## src/rtl/seq_divider.sv

```systemverilog
// Sequential signed divider: restoring shift-and-subtract, one quotient bit per clock.
// Start/busy/done handshake with a fixed 34-cycle latency from accepted start to done.
module seq_divider #(
    parameter int unsigned WIDTH = 32
) (
    input  logic             clock,
    input  logic             clear_n,
    input  logic             start,
    input  logic [WIDTH-1:0] dividend,
    input  logic [WIDTH-1:0] divisor,
    output logic             busy,
    output logic             done,
    output logic [WIDTH-1:0] quotient,
    output logic [WIDTH-1:0] remainder,
    output logic             div_by_zero
);

    localparam int unsigned CW = 6;
    localparam logic [CW-1:0] LAST_STEP = CW'(WIDTH);

    typedef enum logic [1:0] {S_IDLE, S_CALC, S_FIX, S_DONE} state_t;

    state_t             r_state, w_state_nxt;
    logic [WIDTH-1:0]   r_q, w_q_nxt;
    logic [WIDTH:0]     r_rem, w_rem_nxt;
    logic [WIDTH-1:0]   r_dvs, w_dvs_nxt;
    logic [CW-1:0]      r_cnt, w_cnt_nxt;
    logic               r_qsign, w_qsign_nxt;
    logic               r_rsign, w_rsign_nxt;
    logic               r_dz, w_dz_nxt;
    logic               r_busy, w_busy_nxt;
    logic               r_done, w_done_nxt;
    logic [WIDTH-1:0]   r_quot, w_quot_nxt;
    logic [WIDTH-1:0]   r_remo, w_remo_nxt;
    logic               r_dzo, w_dzo_nxt;

    logic [WIDTH-1:0]   w_abs_dvd, w_abs_dvs;
    logic [WIDTH:0]     w_shift, w_trial;

    // Magnitude of -2^31 wraps to 0x80000000, which the unsigned datapath handles directly
    assign w_abs_dvd = dividend[WIDTH-1] ? (-dividend) : dividend;
    assign w_abs_dvs = divisor[WIDTH-1]  ? (-divisor)  : divisor;
    assign w_shift   = {r_rem[WIDTH-1:0], r_q[WIDTH-1]};
    assign w_trial   = w_shift - {1'b0, r_dvs};

    always_comb begin
        w_state_nxt = r_state;
        w_q_nxt     = r_q;
        w_rem_nxt   = r_rem;
        w_dvs_nxt   = r_dvs;
        w_cnt_nxt   = r_cnt;
        w_qsign_nxt = r_qsign;
        w_rsign_nxt = r_rsign;
        w_dz_nxt    = r_dz;
        w_quot_nxt  = r_quot;
        w_remo_nxt  = r_remo;
        w_dzo_nxt   = r_dzo;
        w_busy_nxt  = 1'b0;
        w_done_nxt  = 1'b0;

        case (r_state)
            S_IDLE, S_DONE: begin
                if (start) begin
                    w_q_nxt     = w_abs_dvd;
                    w_dvs_nxt   = w_abs_dvs;
                    w_rem_nxt   = '0;
                    w_cnt_nxt   = '0;
                    w_rsign_nxt = dividend[WIDTH-1];
                    w_qsign_nxt = dividend[WIDTH-1] ^ divisor[WIDTH-1];
                    w_dz_nxt    = (divisor == '0);
                    w_state_nxt = S_CALC;
                end else begin
                    w_state_nxt = S_IDLE;
                end
            end
            S_CALC: begin
                // Extra cycle after the last step keeps latency at 34 edges
                if (r_cnt == LAST_STEP) begin
                    w_state_nxt = S_FIX;
                end else begin
                    if (!w_trial[WIDTH]) begin
                        w_rem_nxt = w_trial;
                        w_q_nxt   = {r_q[WIDTH-2:0], 1'b1};
                    end else begin
                        w_rem_nxt = w_shift;
                        w_q_nxt   = {r_q[WIDTH-2:0], 1'b0};
                    end
                    w_cnt_nxt = r_cnt + CW'(1);
                end
            end
            S_FIX: begin
                w_quot_nxt = r_qsign ? (-r_q) : r_q;
                // With a zero divisor every trial succeeds, so rem already holds |dividend|
                w_remo_nxt = r_rsign ? (-r_rem[WIDTH-1:0]) : r_rem[WIDTH-1:0];
                w_dzo_nxt  = r_dz;
                if (r_dz) begin
                    w_quot_nxt = '1;
                end
                w_state_nxt = S_DONE;
            end
            default: w_state_nxt = S_IDLE;
        endcase

        w_busy_nxt = (w_state_nxt == S_CALC) || (w_state_nxt == S_FIX);
        w_done_nxt = (w_state_nxt == S_DONE);
    end

    always_ff @(posedge clock or negedge clear_n) begin
        if (!clear_n) begin
            r_state <= S_IDLE;
            r_q     <= '0;
            r_rem   <= '0;
            r_dvs   <= '0;
            r_cnt   <= '0;
            r_qsign <= 1'b0;
            r_rsign <= 1'b0;
            r_dz    <= 1'b0;
            r_busy  <= 1'b0;
            r_done  <= 1'b0;
            r_quot  <= '0;
            r_remo  <= '0;
            r_dzo   <= 1'b0;
        end else begin
            r_state <= w_state_nxt;
            r_q     <= w_q_nxt;
            r_rem   <= w_rem_nxt;
            r_dvs   <= w_dvs_nxt;
            r_cnt   <= w_cnt_nxt;
            r_qsign <= w_qsign_nxt;
            r_rsign <= w_rsign_nxt;
            r_dz    <= w_dz_nxt;
            r_busy  <= w_busy_nxt;
            r_done  <= w_done_nxt;
            r_quot  <= w_quot_nxt;
            r_remo  <= w_remo_nxt;
            r_dzo   <= w_dzo_nxt;
        end
    end

    assign busy        = r_busy;
    assign done        = r_done;
    assign quotient    = r_quot;
    assign remainder   = r_remo;
    assign div_by_zero = r_dzo;

endmodule

```

## config.mk

```make
export PLATFORM = ihp-sg13g2
export DESIGN_NAME = seq_divider
export DESIGN_NICKNAME = d
export VERILOG_FILES = /design/src/rtl/seq_divider.sv
export SDC_FILE = /design/constraint.sdc
export NUM_CORES = 1
export LEC_CHECK = 0
export BUFFER_PORTS_ARGS = -buffer_cell sg13g2_buf_2
export CORE_UTILIZATION = 50
export CTS_CLUSTER_SIZE = 7
export DETAILED_ROUTE_END_ITERATION = 8
export PLACE_DENSITY = 0.78
export SYNTH_ARGS = -nofsm -noshare
export SYNTH_HDL_FRONTEND = slang
export SYNTH_SLANG_ARGS = --single-unit
```

## constraint.sdc

```tcl
create_clock -name clock -period 4.8 [get_ports clock]
set_input_delay 0.72 -clock clock [delete_from_list [all_inputs] [get_ports clock]]
set_output_delay 0.72 -clock clock [all_outputs]
set_load 0.02 [all_outputs]
```

## ihp-sg13g2_excerpts/config.mk

```make
# Some lines of ihp-sg13g2/config.mk
# A value set with ?= is a default, which the design's own settings replace.
export DONT_USE_CELLS += \
sg13g2_lgcp_1 \
sg13g2_sighold \
sg13g2_slgcp_1 \
sg13g2_dfrbp_2
export IO_PLACER_V ?= Metal2
export IO_PLACER_H ?= Metal3
export MIN_ROUTING_LAYER    ?= Metal2
export MAX_ROUTING_LAYER    ?= Metal5
```

## ihp-sg13g2_excerpts/tech.lef

```lef
# Some lines of ihp-sg13g2/lef/sg13g2_tech.lef
LAYER Metal2
  TYPE ROUTING ;
  DIRECTION VERTICAL ;
  PITCH 0.48 ;
  WIDTH 0.20 ;
END Metal2
LAYER Metal3
  TYPE ROUTING ;
  DIRECTION HORIZONTAL ;
  PITCH 0.42 ;
  WIDTH 0.20 ;
END Metal3
LAYER Metal4
  TYPE ROUTING ;
  DIRECTION VERTICAL ;
  PITCH 0.48 ;
  WIDTH 0.20 ;
END Metal4
LAYER Metal5
  TYPE ROUTING ;
  DIRECTION HORIZONTAL ;
  PITCH 0.42 ;
  WIDTH 0.20 ;
END Metal5
# Some lines of ihp-sg13g2/lef/sg13g2_stdcell.lef
SITE CoreSite
  CLASS CORE ;
  SIZE 0.48 BY 3.78 ;
END CoreSite
```

## ihp-sg13g2_excerpts/setRC.tcl

```tcl
# Some lines of ihp-sg13g2/setRC.tcl
# Resistance in kohm and capacitance in pF, per um of wire. Final timing uses extracted values instead.
set_layer_rc -layer Metal2 -resistance 2.53519E-03 -capacitance 1.69121E-04
set_layer_rc -layer Metal3 -resistance 1.54329E-03 -capacitance 1.82832E-04
set_layer_rc -layer Metal4 -resistance 6.31424E-04 -capacitance 1.66454E-04
set_layer_rc -layer Metal5 -resistance 6.84051E-04 -capacitance 8.57431E-05
set_wire_rc -signal -resistance 2.07259E-03 -capacitance 1.73072E-04
set_wire_rc -clock -resistance 2.48603E-03 -capacitance 1.44812E-04
```

## ihp-sg13g2_excerpts/cells.lib

```liberty
/* Parts of the Liberty data used for synthesis and timing (excerpt, values as in the source).
   Cells: for some kinds of gate, the type with the most total area after synthesis (run 1). It also
   covers part of the worst setup path after synthesis (run 1). Delay tables are given for some arcs
   of that path. Other cells, attributes and tables are omitted. */
/* ihp-sg13g2/lib/sg13g2_stdcell_typ_1p20V_25C.lib */
library (sg13g2_stdcell_typ_1p20V_25C) {
  delay_model : table_lookup;
  capacitive_load_unit (1,pf);
  leakage_power_unit : "1pW";
  time_unit : "1ns";
  voltage_unit : "1V";
  input_threshold_pct_fall : 50;
  input_threshold_pct_rise : 50;
  nom_temperature : 25;
  nom_voltage : 1.2;
  output_threshold_pct_fall : 50;
  output_threshold_pct_rise : 50;
  slew_lower_threshold_pct_fall : 20;
  slew_lower_threshold_pct_rise : 20;
  slew_upper_threshold_pct_fall : 80;
  slew_upper_threshold_pct_rise : 80;
  operating_conditions (sg13g2_stdcell_typ_1p20V_25C) {
    process : 1;
    temperature : 25;
    voltage : 1.2;
  }
  lu_table_template (TIMING_DELAY_7x7ds1) {
    variable_1 : input_net_transition;
    variable_2 : total_output_net_capacitance;
  }
  cell (sg13g2_dfrbpq_1) {
    area : 48.9888;
    cell_leakage_power : 510.516;
    pin (Q) {
      direction : "output";
      function : "IQ";
    }
    pin (CLK) {
      direction : "input";
      capacitance : 0.00276968;
    }
    pin (D) {
      direction : "input";
      capacitance : 0.00141962;
    }
    pin (RESET_B) {
      direction : "input";
      capacitance : 0.00508666;
    }
    ff (IQ,IQN) {
      clear : "RESET_B'";
      clocked_on : "CLK";
      next_state : "D";
    }
  }
  cell (sg13g2_nand2_1) {
    area : 7.2576;
    cell_leakage_power : 81.2456;
    pin (Y) {
      direction : "output";
      function : "!(A*B)";
    }
    pin (A) {
      direction : "input";
      capacitance : 0.00288593;
    }
    pin (B) {
      direction : "input";
      capacitance : 0.00297812;
    }
  }
  cell (sg13g2_nor3_2) {
    area : 16.3296;
    pin (Y) {
      direction : "output";
      function : "!(A+B+C)";
      timing () {
        related_pin : "C";
        timing_sense : negative_unate;
        timing_type : combinational;
        cell_rise (TIMING_DELAY_7x7ds1) {
          index_1 ("0.0186, 0.0966, 0.174, 0.3294, 0.6408, 1.263, 2.5074");
          index_2 ("0.001, 0.0468, 0.078, 0.1296, 0.216, 0.36, 0.6");
          values ( \
            "0.0462979, 0.253526, 0.390759, 0.617562, 0.997037, 1.62928, 2.68308", \
            "0.0695274, 0.282839, 0.420789, 0.648393, 1.02916, 1.66096, 2.71514", \
            "0.0837911, 0.313448, 0.451341, 0.678827, 1.05892, 1.69223, 2.74592", \
            "0.103388, 0.372808, 0.514885, 0.74282, 1.1224, 1.75539, 2.80949", \
            "0.131708, 0.469908, 0.631673, 0.872589, 1.25616, 1.88833, 2.94145", \
            "0.171893, 0.606864, 0.806901, 1.08925, 1.50625, 2.1514, 3.20189", \
            "0.229713, 0.794729, 1.05377, 1.40776, 1.91268, 2.63493, 3.73142" \
          );
        }
      }
    }
    pin (A) {
      direction : "input";
      capacitance : 0.00575969;
    }
    pin (B) {
      direction : "input";
      capacitance : 0.0057518;
    }
    pin (C) {
      direction : "input";
      capacitance : 0.00557185;
    }
  }
  cell (sg13g2_o21ai_1) {
    area : 9.072;
    cell_leakage_power : 126.64;
    pin (Y) {
      direction : "output";
      function : "!((A1+A2)*B1)";
    }
    pin (A1) {
      direction : "input";
      capacitance : 0.00337155;
    }
    pin (A2) {
      direction : "input";
      capacitance : 0.0033406;
    }
    pin (B1) {
      direction : "input";
      capacitance : 0.00320963;
    }
  }
  cell (sg13g2_or4_1) {
    area : 14.5152;
    pin (X) {
      direction : "output";
      function : "(A+B+C+D)";
      timing () {
        related_pin : "A";
        timing_sense : positive_unate;
        timing_type : combinational;
        cell_fall (TIMING_DELAY_7x7ds1) {
          index_1 ("0.0186, 0.0966, 0.174, 0.3294, 0.6408, 1.263, 2.5074");
          index_2 ("0.001, 0.0234, 0.039, 0.0648, 0.108, 0.18, 0.3");
          values ( \
            "0.186325, 0.273292, 0.314355, 0.376627, 0.47518, 0.635858, 0.90263", \
            "0.21251, 0.299456, 0.341238, 0.403, 0.501472, 0.662333, 0.928837", \
            "0.231399, 0.318971, 0.360401, 0.422785, 0.520952, 0.681753, 0.948369", \
            "0.259576, 0.349301, 0.391453, 0.454151, 0.552887, 0.713769, 0.980452", \
            "0.297874, 0.392412, 0.436033, 0.500334, 0.599201, 0.760749, 1.0277", \
            "0.342544, 0.448359, 0.494647, 0.560988, 0.661532, 0.823234, 1.09098", \
            "0.390952, 0.517973, 0.570618, 0.642783, 0.748923, 0.912335, 1.18113" \
          );
        }
      }
    }
    pin (A) {
      direction : "input";
      capacitance : 0.00258785;
    }
    pin (B) {
      direction : "input";
      capacitance : 0.00249715;
    }
    pin (C) {
      direction : "input";
      capacitance : 0.00246439;
    }
    pin (D) {
      direction : "input";
      capacitance : 0.00238229;
    }
  }
}
```

Cells and area after synthesis (run 1), for the excerpt's cell types.
Instances and area: dfrbpq_1 (number 174, total area 8524.1 um2); o21ai_1 (number 218, total area 1977.7 um2); nand2_1 (number 208, total area 1509.6 um2); or4_1 (number 10, total area 145.2 um2); nor3_2 (number 1, total area 16.3 um2); types not in the excerpt (31) (number 882, total area 8968.9 um2); all cells (number 1493, total area 21141.7 um2).

Cell delays on the worst setup path before layout (run 1). Ideal clock, no wire load.

Kind: input port to flip-flop. Arrival at the input port: 0.7200 ns.

Arcs: or4_1 (arc A->X, edge in and out fall->fall, input slew 0.0000 ns, load capacitance 0.0104 pF, arc delay 0.2168 ns, output arrival 0.9368 ns); nor4_2 (arc D->Y, edge in and out fall->rise, input slew 0.0658 ns, load capacitance 0.0086 pF, arc delay 0.1234 ns, output arrival 1.0602 ns); and4_1 (arc D->X, edge in and out rise->rise, input slew 0.1374 ns, load capacitance 0.0092 pF, arc delay 0.2092 ns, output arrival 1.2694 ns); nand3b_1 (arc B->Y, edge in and out rise->fall, input slew 0.0631 ns, load capacitance 0.0022 pF, arc delay 0.0782 ns, output arrival 1.3475 ns); buf_1 (arc A->X, edge in and out fall->fall, input slew 0.0511 ns, load capacitance 0.0176 pF, arc delay 0.1077 ns, output arrival 1.4552 ns); or4_1 (arc B->X, edge in and out fall->fall, input slew 0.0633 ns, load capacitance 0.0022 pF, arc delay 0.2013 ns, output arrival 1.6566 ns); buf_1 (arc A->X, edge in and out fall->fall, input slew 0.0398 ns, load capacitance 0.0118 pF, arc delay 0.0884 ns, output arrival 1.7449 ns); or3_1 (arc B->X, edge in and out fall->fall, input slew 0.0463 ns, load capacitance 0.0114 pF, arc delay 0.1730 ns, output arrival 1.9180 ns); nor3_2 (arc C->Y, edge in and out fall->rise, input slew 0.0594 ns, load capacitance 0.0083 pF, arc delay 0.0921 ns, output arrival 2.0101 ns); nor2b_1 (arc B_N->Y, edge in and out rise->rise, input slew 0.0936 ns, load capacitance 0.0061 pF, arc delay 0.1341 ns, output arrival 2.1441 ns); inv_1 (arc A->Y, edge in and out rise->fall, input slew 0.0694 ns, load capacitance 0.0060 pF, arc delay 0.0482 ns, output arrival 2.1924 ns); o21ai_1 (arc A2->Y, edge in and out fall->rise, input slew 0.0343 ns, load capacitance 0.0052 pF, arc delay 0.0944 ns, output arrival 2.2867 ns); xor2_1 (arc B->X, edge in and out rise->rise, input slew 0.0897 ns, load capacitance 0.0035 pF, arc delay 0.1181 ns, output arrival 2.4049 ns); o21ai_1 (arc A2->Y, edge in and out rise->fall, input slew 0.0574 ns, load capacitance 0.0014 pF, arc delay 0.0528 ns, output arrival 2.4577 ns).

Arrival: 2.4577 ns. Required time: 4.6736 ns. Setup slack: 2.2159 ns.

==> results of run 1 <==
[through the flow]
| step | utilization | power [mW] | std cells | worst slack, ns |
|---|---|---|---|---|
| 5_1_grt | 0.568 | 8.34 | 1684 | 1.54 |
| 2_1_floorplan | - | 5.68 | 1493 | 2.22 |
| 3_3_place_gp | 0.530 | 6.25 | 1621 | 1.65 |
| 3_5_place_dp | 0.530 | 6.35 | 1621 | 1.61 |
| 6_report | 0.568 | 7.88 | 1684 | 1.72 |
| 4_1_cts | 0.568 | 7.85 | 1684 | 1.76 |
[area by class of cell]
cell class,count,area (um2)
clock buffer,49,1500
sequential,174,8520
multi-input combinational,1102,11100
clock inverter,14,76.2
fill,2292,18100
inverter,89,484
timing repair buffer,256,2100
[critical path, cell delays in order, from the launching register on]
cell and delay [ns]:
dfrbpq_1 0.21, buf_1 0.15, nand2b_1 0.15, a221oi_1 0.23, and3_1 0.16, nor4_1 0.05
a221oi_1 0.39, a221oi_1 0.22, and2_1 0.14, o21ai_1 0.18, nand3_1 0.36, buf_1 0.21
buf_1 0.18, and3_1 0.12, xnor2_1 0.09, o21ai_1 0.08
[layer usage]
| layer | GRT usage | vias to the layer above | share of wire |
|---|---|---|---|
| Metal1 | - | 5465 | - |
| Metal2 | 0.234 | 4771 | 0.51 |
| Metal3 | 0.155 | 264 | 0.45 |
| Metal4 | 0.00151 | 2 | 0.037 |
| Metal5 | 0 | - | 0.00038 |
[state kept, by name, summed over array words and instances (netlist names), 2 cells and up]
name,count
quotient,32
r_dvs,32
r_q,32
r_rem,32
remainder,32
r_cnt,6
r_state,2
[cell families after synthesis]
| family | share of synthesized area |
|---|---|
| simple gates | 0.225 |
| compound gates | 0.164 |
| buf+inv | 0.0730 |
| xor+xnor | 0.127 |
| flops | 0.403 |
| mux | 0.00772 |
[worst min-delay path by stage]
stage | start | end | slack (ns) | cells past startpoint
floorplan | r_dvs[28] | r_dvs[28] | 0.26 | 2
global placement | remainder[12] | remainder[12] | 0.27 | 2
detailed placement | remainder[12] | remainder[12] | 0.27 | 2
CTS | remainder[12] | remainder[12] | 0.28 | 2
global route | remainder[14] | remainder[14] | 0.29 | 2
finish | remainder[15] | remainder[15] | 0.28 | 2
[power by group through the flow]
stage	clock (mW)	combinational (mW)	sequential (mW)
finish	1.48	3.19	3.21
global route	1.55	3.52	3.26
CTS	1.48	3.15	3.21
detailed placement	0	3.13	3.22
global placement	0	3.04	3.21
floorplan	0	2.67	3.01
[Yosys cell counts (12+ instances only)]
| master | count | area, um2 |
|---|---|---|
| nor2b_1 | 40 | 363 |
| xnor2_1 | 85 | 1230 |
| nand4_1 | 13 | 142 |
| nand2b_1 | 59 | 535 |
| nor2_1 | 70 | 508 |
| a21o_1 | 15 | 191 |
| nor3_1 | 24 | 218 |
| a21oi_1 | 70 | 635 |
| o21ai_1 | 218 | 1980 |
| nor4_1 | 12 | 131 |
| inv_1 | 89 | 484 |
| buf_1 | 105 | 762 |
| or2_1 | 21 | 191 |
| nand2_1 | 208 | 1510 |
| nand3_1 | 51 | 463 |
| a22oi_1 | 39 | 423 |
| a221oi_1 | 15 | 218 |
| dfrbpq_1 | 174 | 8520 |
| xor2_1 | 100 | 1450 |
==> flow_summary_export.csv, run 1 <==
group,metric,value,unit
logic_synthesis,avgSynthCellArea,14.2,um2
floorplanning,coreArea,41800,um2
floorplanning,initial_core_util,0.505,
logic_synthesis,synth_seq_area_share,0.403,
cts,cts_resized,0,
sta,tightest_slew,0.448,ns
floorplanning,placementRows,54,
cts,path_clk_slew,0.03,ns
logic_synthesis,synth_nets,1560,
logic_synthesis,synth_ff_type,"dfrbpq_1",
floorplanning,nWellTaps,0,
detailed_routing,wl_metal2,21.8,mm
pwr,p_int,5.20,mW
worst_setup_path,critPathLaunchType,"register",
sta,skew,0.00847,ns
placed_design,portBuffers,133,
detailed_routing,wl,42.5,mm
detailed_routing,vias,10500,
flow_run,max-cap-violations,0,
cts,cts_buffers,49,
pwr,worst_ir_drop_vdd,6.99,mV
sta,fin_crit_sh,0.641,
worst_setup_path,worstReg2RegStart,"r_rem[5]",
logic_synthesis,syn_area,21100,um2
final_layout,final_common_cell,"o21ai_1",
detailed_routing,dr_wl_metal3,19.1,mm
cts,clock_latency,0.37,ns
worst_setup_path,worstRegToRegCells,15,
global_routing,grt_max_degree,17,
pwr,switching_share,0.340,
status,status,"finished with violations",
worst_setup_path,cp.required,5.04,ns
placed_design,place_congestion,0.504,
cts,clockRootBuffer,"buf_8",
sta,finalHoldViolations,0,
pwr,clkPwrFrac,0.188,
sta,fin_tns_setup,0,ns
logic_synthesis,synthesis.instances,1493,
final_layout,layout-drive-gt1-share,0.116,
floorplanning,fp.dieW,241,um
floorplanning,die_y,241,um
detailed_routing,antenna_left,0,
pwr,seqPwrFrac,0.407,
pwr,power_leakage,1270,nW
global_routing,grt_pass1_wl,66.3,mm
final_layout,n_antenna_cell,0,
pwr,p_per_area,332,nW/um2
worst_setup_path,crit_path_end_kind,"register",
logic_synthesis,synth_warnings,1,
min_path,hp-class,"reg -> reg",
detailed_routing,drc,0,
detailed_routing,wl_per_cell,25.3,um
worst_setup_path,endpoint,"r_rem[13]",
worst_setup_path,criticalPathCategory,"reg -> reg",
floorplanning,top_level_ports,134,
floorplanning,dieArea,57900,um2
cts,postCtsSetupBuffers,0,
final_layout,final_nets,1739,
sta,fmax,0.325,GHz
worst_setup_path,ff2ff_setup_slack,1.72,ns
sta,fin_crit,3.08,ns
sta,holdWs,0.277,ns
pwr,pwr-share-comb,0.405,
sta,setup_viol,0,
sta,drv_fanout,1,
status,violations,"max-fanout violations",
cts,cts.path.max_buffers,3,
final_layout,mostFrequentLayoutCells,"o21ai_1 (218), nand2_1 (208), dfrbpq_1 (174), buf_2 (134), buf_1 (122)",
sta,rsz0062_at_grt,"false",
pwr,switchingPower,2.68,mW
sta,drv_slew,0,
detailed_routing,vias_per_cell,6.24,
global_routing,grt.overflow.total,0,
final_layout,area_growth,12.4,%
cts,ctsHoldBuffers,0,
cts,htreeDepth,5,
cts,clock-sinks,174,
global_routing,grt_pass1_vias,10400,
final_layout,final_area,23800,um2
detailed_routing,routed-wl-metal4,1.56,mm
worst_setup_path,reg2reg_to,"r_rem[13]",
global_routing,grtUsageTotal,0.0956,
placed_design,place_hpwl,33.6,mm
worst_setup_path,cp.arrival,3.32,ns
worst_setup_path,path_max_fanout,8,
placed_design,placement.cell_area,22200,um2
worst_setup_path,crit_start,"r_rem[5]",
logic_synthesis,ys_types,36,
global_routing,antenna_found_initial,0,
logic_synthesis,synth_seq_cells,174,
detailed_routing,drt_iter0_drc,578,
cts,cts_tree,"done",
detailed_routing,drtPass1Iterations,4,
sta,max_slew_margin,0.821,
Power figures use the tool's default switching activity.
==> inputs of run 2 (changes only) <==
--- a/config.mk
+++ b/config.mk
@@ -5,11 +5,12 @@
 export SDC_FILE = /design/constraint.sdc
 export NUM_CORES = 1
 export LEC_CHECK = 0
+export ABC_AREA = 1
 export BUFFER_PORTS_ARGS = -buffer_cell sg13g2_buf_2
 export CORE_UTILIZATION = 50
 export CTS_CLUSTER_SIZE = 7
 export DETAILED_ROUTE_END_ITERATION = 8
-export PLACE_DENSITY = 0.78
+export PLACE_DENSITY = 0.81
 export SYNTH_ARGS = -nofsm -noshare
 export SYNTH_HDL_FRONTEND = slang
 export SYNTH_SLANG_ARGS = --single-unit
==> constraint.sdc (replaced) <==
create_clock -name clock -period 2.8 [get_ports clock]
set_input_delay 0.42 -clock clock [delete_from_list [all_inputs] [get_ports clock]]
set_output_delay 0.42 -clock clock [all_outputs]
set_load 0.02 [all_outputs]
==> flow_summary_export.csv, run 2 <==
group,metric,value,unit
floorplanning,fp.dieW,238,um
final_layout,final_nets,2107,
cts,clock-sinks,174,
logic_synthesis,synth_common_cells,"nand2_1 (221), dfrbpq_1 (174), a21oi_1 (167)",
logic_synthesis,synth_ff_type,"dfrbpq_1",
sta,max_slew_margin,0.773,
worst_setup_path,path_max_fanout,6,
cts,cts_tree,"done",
sta,drv_fanout,1,
pwr,clkPwrFrac,0.179,
worst_setup_path,ff2ff_setup_slack,-0.44,ns
floorplanning,initial_core_util,0.508,
worst_setup_path,crit_start,"r_dvs[1]",
placed_design,place_hpwl,32.6,mm
cts,path_clk_slew,0.03,ns
placed_design,place_congestion,0.526,
worst_setup_path,max_stage_delay,0.19,ns
detailed_routing,drc,0,
cts,cts_buffers,49,
sta,fin_tns_setup,-14.82,ns
logic_synthesis,synth.most_common_cell,"nand2_1",
logic_synthesis,ys_types,35,
final_layout,layout-drive-gt1-share,0.197,
global_routing,grt_max_degree,17,
sta,finalHoldViolations,0,
min_path,hp-class,"in -> reg",
worst_setup_path,criticalPathCategory,"reg -> reg",
worst_setup_path,worstReg2RegStart,"r_dvs[1]",
detailed_routing,wl_per_cell,25.9,um
sta,fin_crit_sh,1.16,
logic_synthesis,avgSynthCellArea,13.9,um2
pwr,p_per_area,549,nW/um2
cts,cts.path.max_buffers,3,
final_layout,mostFrequentLayoutCells,"buf_1 (421), nand2_1 (187), inv_1 (173), dfrbpq_1 (167), nor2_1 (151)",
floorplanning,nWellTaps,0,
detailed_routing,antenna_left,0,
worst_setup_path,cp.required,3.04,ns
sta,fin_crit,3.24,ns
sta,drv_slew,0,
flow_run,max-cap-violations,0,
sta,skew,0.0186,ns
worst_setup_path,crit_path_end_kind,"register",
sta,fin_ws,-0.442,ns
status,violations,"max-fanout violations, negative setup slack",
sta,tightest_slew,0.568,ns
pwr,p_int,9.24,mW
global_routing,grt.overflow.total,0,
sta,setup_viol,47,
pwr,pwr-share-comb,0.458,
worst_setup_path,cp_common_cell,"nand2_2",
logic_synthesis,synthesis.instances,1485,
final_layout,area_growth,27.3,%
global_routing,grt_pass1_vias,11800,
pwr,worst_ir_drop_vdd,11.4,mV
detailed_routing,vias,12700,
worst_setup_path,endpoint,"r_rem[16]",
detailed_routing,drtPass1Iterations,5,
logic_synthesis,synthTopCellsByArea,"dfrbpq_1 (41%), nand2_1 (7.8%), a21oi_1 (7.3%)",
logic_synthesis,synth_nets,1552,
worst_setup_path,slowest_stage,"dfrbpq_1",
final_layout,final_common_cell,"buf_1",
worst_setup_path,cp.arrival,3.48,ns
global_routing,antenna_found_initial,0,
cts,clockRootBuffer,"buf_8",
cts,htreeDepth,5,
logic_synthesis,synth_seq_area_share,0.413,
detailed_routing,vias_per_cell,6.18,
pwr,switchingPower,5.16,mW
logic_synthesis,synth_seq_cells,174,
status,status,"finished with violations",
floorplanning,top_level_ports,134,
pwr,power,14.4,mW
global_routing,grt_pass1_wl,77.1,mm
pwr,power_leakage,1110,nW
floorplanning,dieArea,56700,um2
logic_synthesis,synth_top_area_frac,0.413,
detailed_routing,drt_iter0_drc,1117,
floorplanning,placementRows,53,
cts,clock_latency,0.38,ns
worst_setup_path,worstRegToRegCells,36,
pwr,seqPwrFrac,0.363,
placed_design,portBuffers,133,
pwr,switching_share,0.358,
detailed_routing,wl,53.2,mm
final_layout,n_antenna_cell,0,
floorplanning,coreArea,40600,um2
sta,rsz0062_at_grt,"true",
logic_synthesis,yosysTopAreaCell,"dfrbpq_1",
sta,fmax,0.308,GHz
floorplanning,die_y,238,um
logic_synthesis,synth_warnings,1,
global_routing,grtUsageTotal,0.113,
logic_synthesis,syn_area,20600,um2
worst_setup_path,reg2reg_to,"r_rem[16]",
sta,holdWs,0.274,ns
worst_setup_path,critPathLaunchType,"register",
[run 2: power groups by stage]
stage / logic, mW / clock network, mW / registers (mW)
floorplan: 3.81 / 0 / 5.02
CTS: 5.46 / 2.57 / 5.17
detailed placement: 4.68 / 0 / 5.18
finish: 6.59 / 2.58 / 5.22
global route: 7.18 / 2.70 / 5.29
global placement: 4.52 / 0 / 5.15
[run 2: worst max-delay path: cells and delay by family (launching register included)]
family	cells	cell delay (ns)
AOI/OAI and AO/OA	2	0.27
and+or+nand+nor	29	2.16
DFF	1	0.19
buffers and inverters	5	0.51
[run 2: final cells by class]
type                            instances  area, um2
Multi-Input combinational cell       1040      10100
Timing Repair Buffer                  581       4880
Clock inverter                         14       76.2
Clock buffer                           49       1500
Fill cell                            1895      14300
Sequential cell                       174       8540
Inverter                              194       1190
[run 2: kinds of logic (layout without fill, tap and decap cells)]
logic type / count (synthesis) / count (layout) / share of synthesized area
simple gates: 579 / 579 / 0.233
compound gates: 352 / 352 / 0.161
flops: 174 / 174 / 0.413
xor+xnor: 109 / 109 / 0.0767
buf+inv: 271 / 838 / 0.116
[run 2: worst min path at each step]
stage / startpoint / end / slack (ns) / cells past startpoint
after floorplan: r_cnt[0] / r_cnt[0] / 0.28 / 1
after global placement: remainder[24] / remainder[24] / 0.28 / 2
after global routing: divisor[22] / r_dvs[22] / 0.25 / 3
after detailed placement: remainder[26] / remainder[26] / 0.28 / 2
final: divisor[22] / r_dvs[22] / 0.27 / 3
after CTS: divisor[8] / r_dvs[8] / 0.24 / 3
[run 2: metal layers]
layer | wire (um) | track usage | share of wire | up-vias
Metal5 | 27 | 0 | 0.00051 | -
Metal4 | 6750 | 0.0234 | 0.13 | 11
Metal3 | 20400 | 0.159 | 0.38 | 869
Metal2 | 26100 | 0.286 | 0.49 | 5762
Metal1 | - | - | - | 6047
[run 2: through the flow]
step	setup WS, ns	std cells	util	area, um2
2_1_floorplan	0.0177	1485	-	20600
3_3_place_gp	-0.232	1754	0.550	22300
3_5_place_dp	-0.345	1754	0.550	22300
4_1_cts	0.000207	2018	0.626	25400
5_1_grt	-0.589	2052	0.647	26300
6_report	-0.442	2052	0.647	26300
[run 2: what timing repair did]
action,4_1_cts,5_1_grt
setup buffers,203,99
endpoints found under the setup margin,37,62
hold buffers,0,0
resized for setup,18,98
pin swaps,11,37
==> inputs of run 3 (changes only) <==
--- a/config.mk
+++ b/config.mk
@@ -7,10 +7,11 @@
 export LEC_CHECK = 0
 export ABC_AREA = 1
 export BUFFER_PORTS_ARGS = -buffer_cell sg13g2_buf_2
-export CORE_UTILIZATION = 50
+export CORE_UTILIZATION = 54
 export CTS_CLUSTER_SIZE = 7
 export DETAILED_ROUTE_END_ITERATION = 8
-export PLACE_DENSITY = 0.81
+export PLACE_DENSITY = 0.87
+export RECOVER_POWER = 25
 export SYNTH_ARGS = -nofsm -noshare
 export SYNTH_HDL_FRONTEND = slang
 export SYNTH_SLANG_ARGS = --single-unit
==> flow_summary_export.csv, run 3 (same netlist as run 2, synthesis figures left out) <==
group,metric,value,unit
status,status,"finished with violations",
status,violations,"max-fanout violations, negative setup slack",
final_layout,n_antenna_cell,0,
floorplanning,initial_core_util,0.549,
floorplanning,fp.dieW,230,um
pwr,clkPwrFrac,0.185,
pwr,pwr-share-comb,0.442,
flow_run,max-cap-violations,0,
detailed_routing,antenna_left,0,
cts,clockRootBuffer,"buf_8",
detailed_routing,wl,53.1,mm
worst_setup_path,critPathLaunchType,"register",
sta,skew,0.0117,ns
worst_setup_path,criticalPathCategory,"reg -> reg",
final_layout,final_nets,2031,
sta,finalHoldViolations,0,
sta,fin_crit,3.27,ns
min_path,hp-class,"in -> reg",
cts,clock-sinks,174,
final_layout,layout-drive-gt1-share,0.200,
worst_setup_path,cp.arrival,3.51,ns
floorplanning,die_y,230,um
cts,clock_latency,0.38,ns
global_routing,grt_max_degree,17,
detailed_routing,dr_wl_metal3,19.8,mm
final_layout,mostFrequentLayoutCells,"buf_1 (350), nand2_1 (189), inv_1 (168), dfrbpq_1 (165), nor2_1 (153)",
floorplanning,coreArea,37600,um2
final_layout,area_growth,25.0,%
worst_setup_path,max_stage_delay,0.20,ns
pwr,worst_ir_drop_vdd,57.0,mV
detailed_routing,wl_metal2,26.3,mm
detailed_routing,routed-wl-metal4,6.92,mm
sta,fmax,0.306,GHz
worst_setup_path,slowest_stage,"dfrbpq_2",
pwr,p_per_area,544,nW/um2
sta,fin_ws,-0.472,ns
final_layout,post-route-util,0.686,
placed_design,place_hpwl,32.8,mm
sta,drv_fanout,1,
sta,fin_crit_sh,1.17,
cts,cts.path.max_buffers,3,
global_routing,antenna_found_initial,0,
pwr,switching_share,0.359,
sta,fin_tns_setup,-15.10,ns
final_layout,final_area,25800,um2
cts,htreeDepth,5,
global_routing,grt_pass1_wl,70.3,mm
worst_setup_path,crit_path_end_kind,"register",
global_routing,grtUsageTotal,0.111,
worst_setup_path,ff2ff_setup_slack,-0.47,ns
detailed_routing,wl_per_cell,26.9,um
detailed_routing,drc,0,
detailed_routing,vias,12600,
floorplanning,dieArea,53100,um2
worst_setup_path,worstReg2RegStart,"r_dvs[0]",
worst_setup_path,path_max_fanout,8,
pwr,p_int,8.99,mW
sta,rsz0062_at_grt,"true",
floorplanning,placementRows,51,
sta,tightest_slew,0.572,ns
cts,path_clk_slew,0.03,ns
sta,setup_viol,49,
min_path,worstHoldStart,"divisor[17]",
sta,holdWs,0.266,ns
cts,ctsHoldBuffers,0,
min_path,holdPathEnd,"r_dvs[17]",
cts,cts_buffers,49,
global_routing,grt.overflow.total,0,
pwr,power_leakage,966,nW
worst_setup_path,cp.required,3.04,ns
worst_setup_path,worstRegToRegCells,34,
min_path,hold_depth,3,
sta,max_slew_margin,0.772,
worst_setup_path,cp_common_cell,"nand2_2",
detailed_routing,vias_per_cell,6.37,
detailed_routing,drtPass1Iterations,5,
pwr,switchingPower,5.03,mW
worst_setup_path,reg2reg_to,"r_rem[10]",
cts,cts_tree,"done",
pwr,seqPwrFrac,0.372,
detailed_routing,drt_iter0_drc,1274,
final_layout,final_common_cell,"buf_1",
placed_design,place_congestion,0.512,
global_routing,grt_pass1_vias,10900,
pwr,power,14.0,mW
floorplanning,top_level_ports,134,
sta,drv_slew,0,
placed_design,placement.cell_area,22300,um2
placed_design,portBuffers,133,
floorplanning,nWellTaps,0,
## run 3: cell types whose count changed in the layout (fill, tap and decap cells not counted), moves of 5 or more
cell / previous run / this run
a21oi_1: 135 / 142
buf_2: 142 / 135
inv_1: 173 / 168
a21oi_2: 37 / 30
buf_1: 421 / 350
## run 3: worst max path at each step
stage	slack, ns	to	from
final	-0.47	r_rem[10]	r_dvs[0]
after global routing	-0.62	r_rem[10]	r_dvs[0]
after CTS	-0.0007	quotient[31]	r_q[1]
after detailed placement	-0.33	r_dvs[31]	divisor[2]
after global placement	-0.20	r_dvs[30]	divisor[2]
after floorplan	0.02	r_q[30]	dividend[1]
## run 3: metal layers
metal   GRT usage  up-vias  share of wire
Metal1          -     5894              -
Metal2      0.291     5673           0.49
Metal3      0.159      999           0.37
Metal4    0.00859       18           0.13
Metal5          0        -         0.0020
## run 3: repair_timing
item / 4_1_cts / 5_1_grt
pin swaps: 5 / 54
setup buffers: 68 / 105
resized for setup: 16 / 107
setup endpoints to repair: 41 / 57
## run 3: critical path: cells and delay by family, from the launching register on
family / cells / cell delay (ns)
AOI/OAI and AO/OA: 2 / 0.26
buffers and inverters: 3 / 0.27
DFF: 1 / 0.20
and+or+nand+nor: 29 / 2.37
## run 3: through the flow
step,worst slack [ns],std cells
after floorplan,0.0177,1485
final,-0.472,1976
after global routing,-0.617,1976
after global placement,-0.197,1755
after detailed placement,-0.333,1755
after CTS,-0.000706,1886
## run 3: cell type report
cell class                 instances  area (um2)
sequential                       174        8540
multi-input combinational       1040       10000
clock inverter                    14        76.2
inverter                         194        1210
fill                            1607       11800
timing repair buffer             505        4410
clock buffer                      49        1500
## run 3: power by group through the flow
stage / Sequential (mW) / Clock, mW / Combinational (mW)
floorplan: 5.02 / 0 / 3.81
global placement: 5.15 / 0 / 4.47
detailed placement: 5.18 / 0 / 4.68
CTS: 5.17 / 2.56 / 5.12
global route: 5.29 / 2.71 / 6.70
finish: 5.22 / 2.60 / 6.20
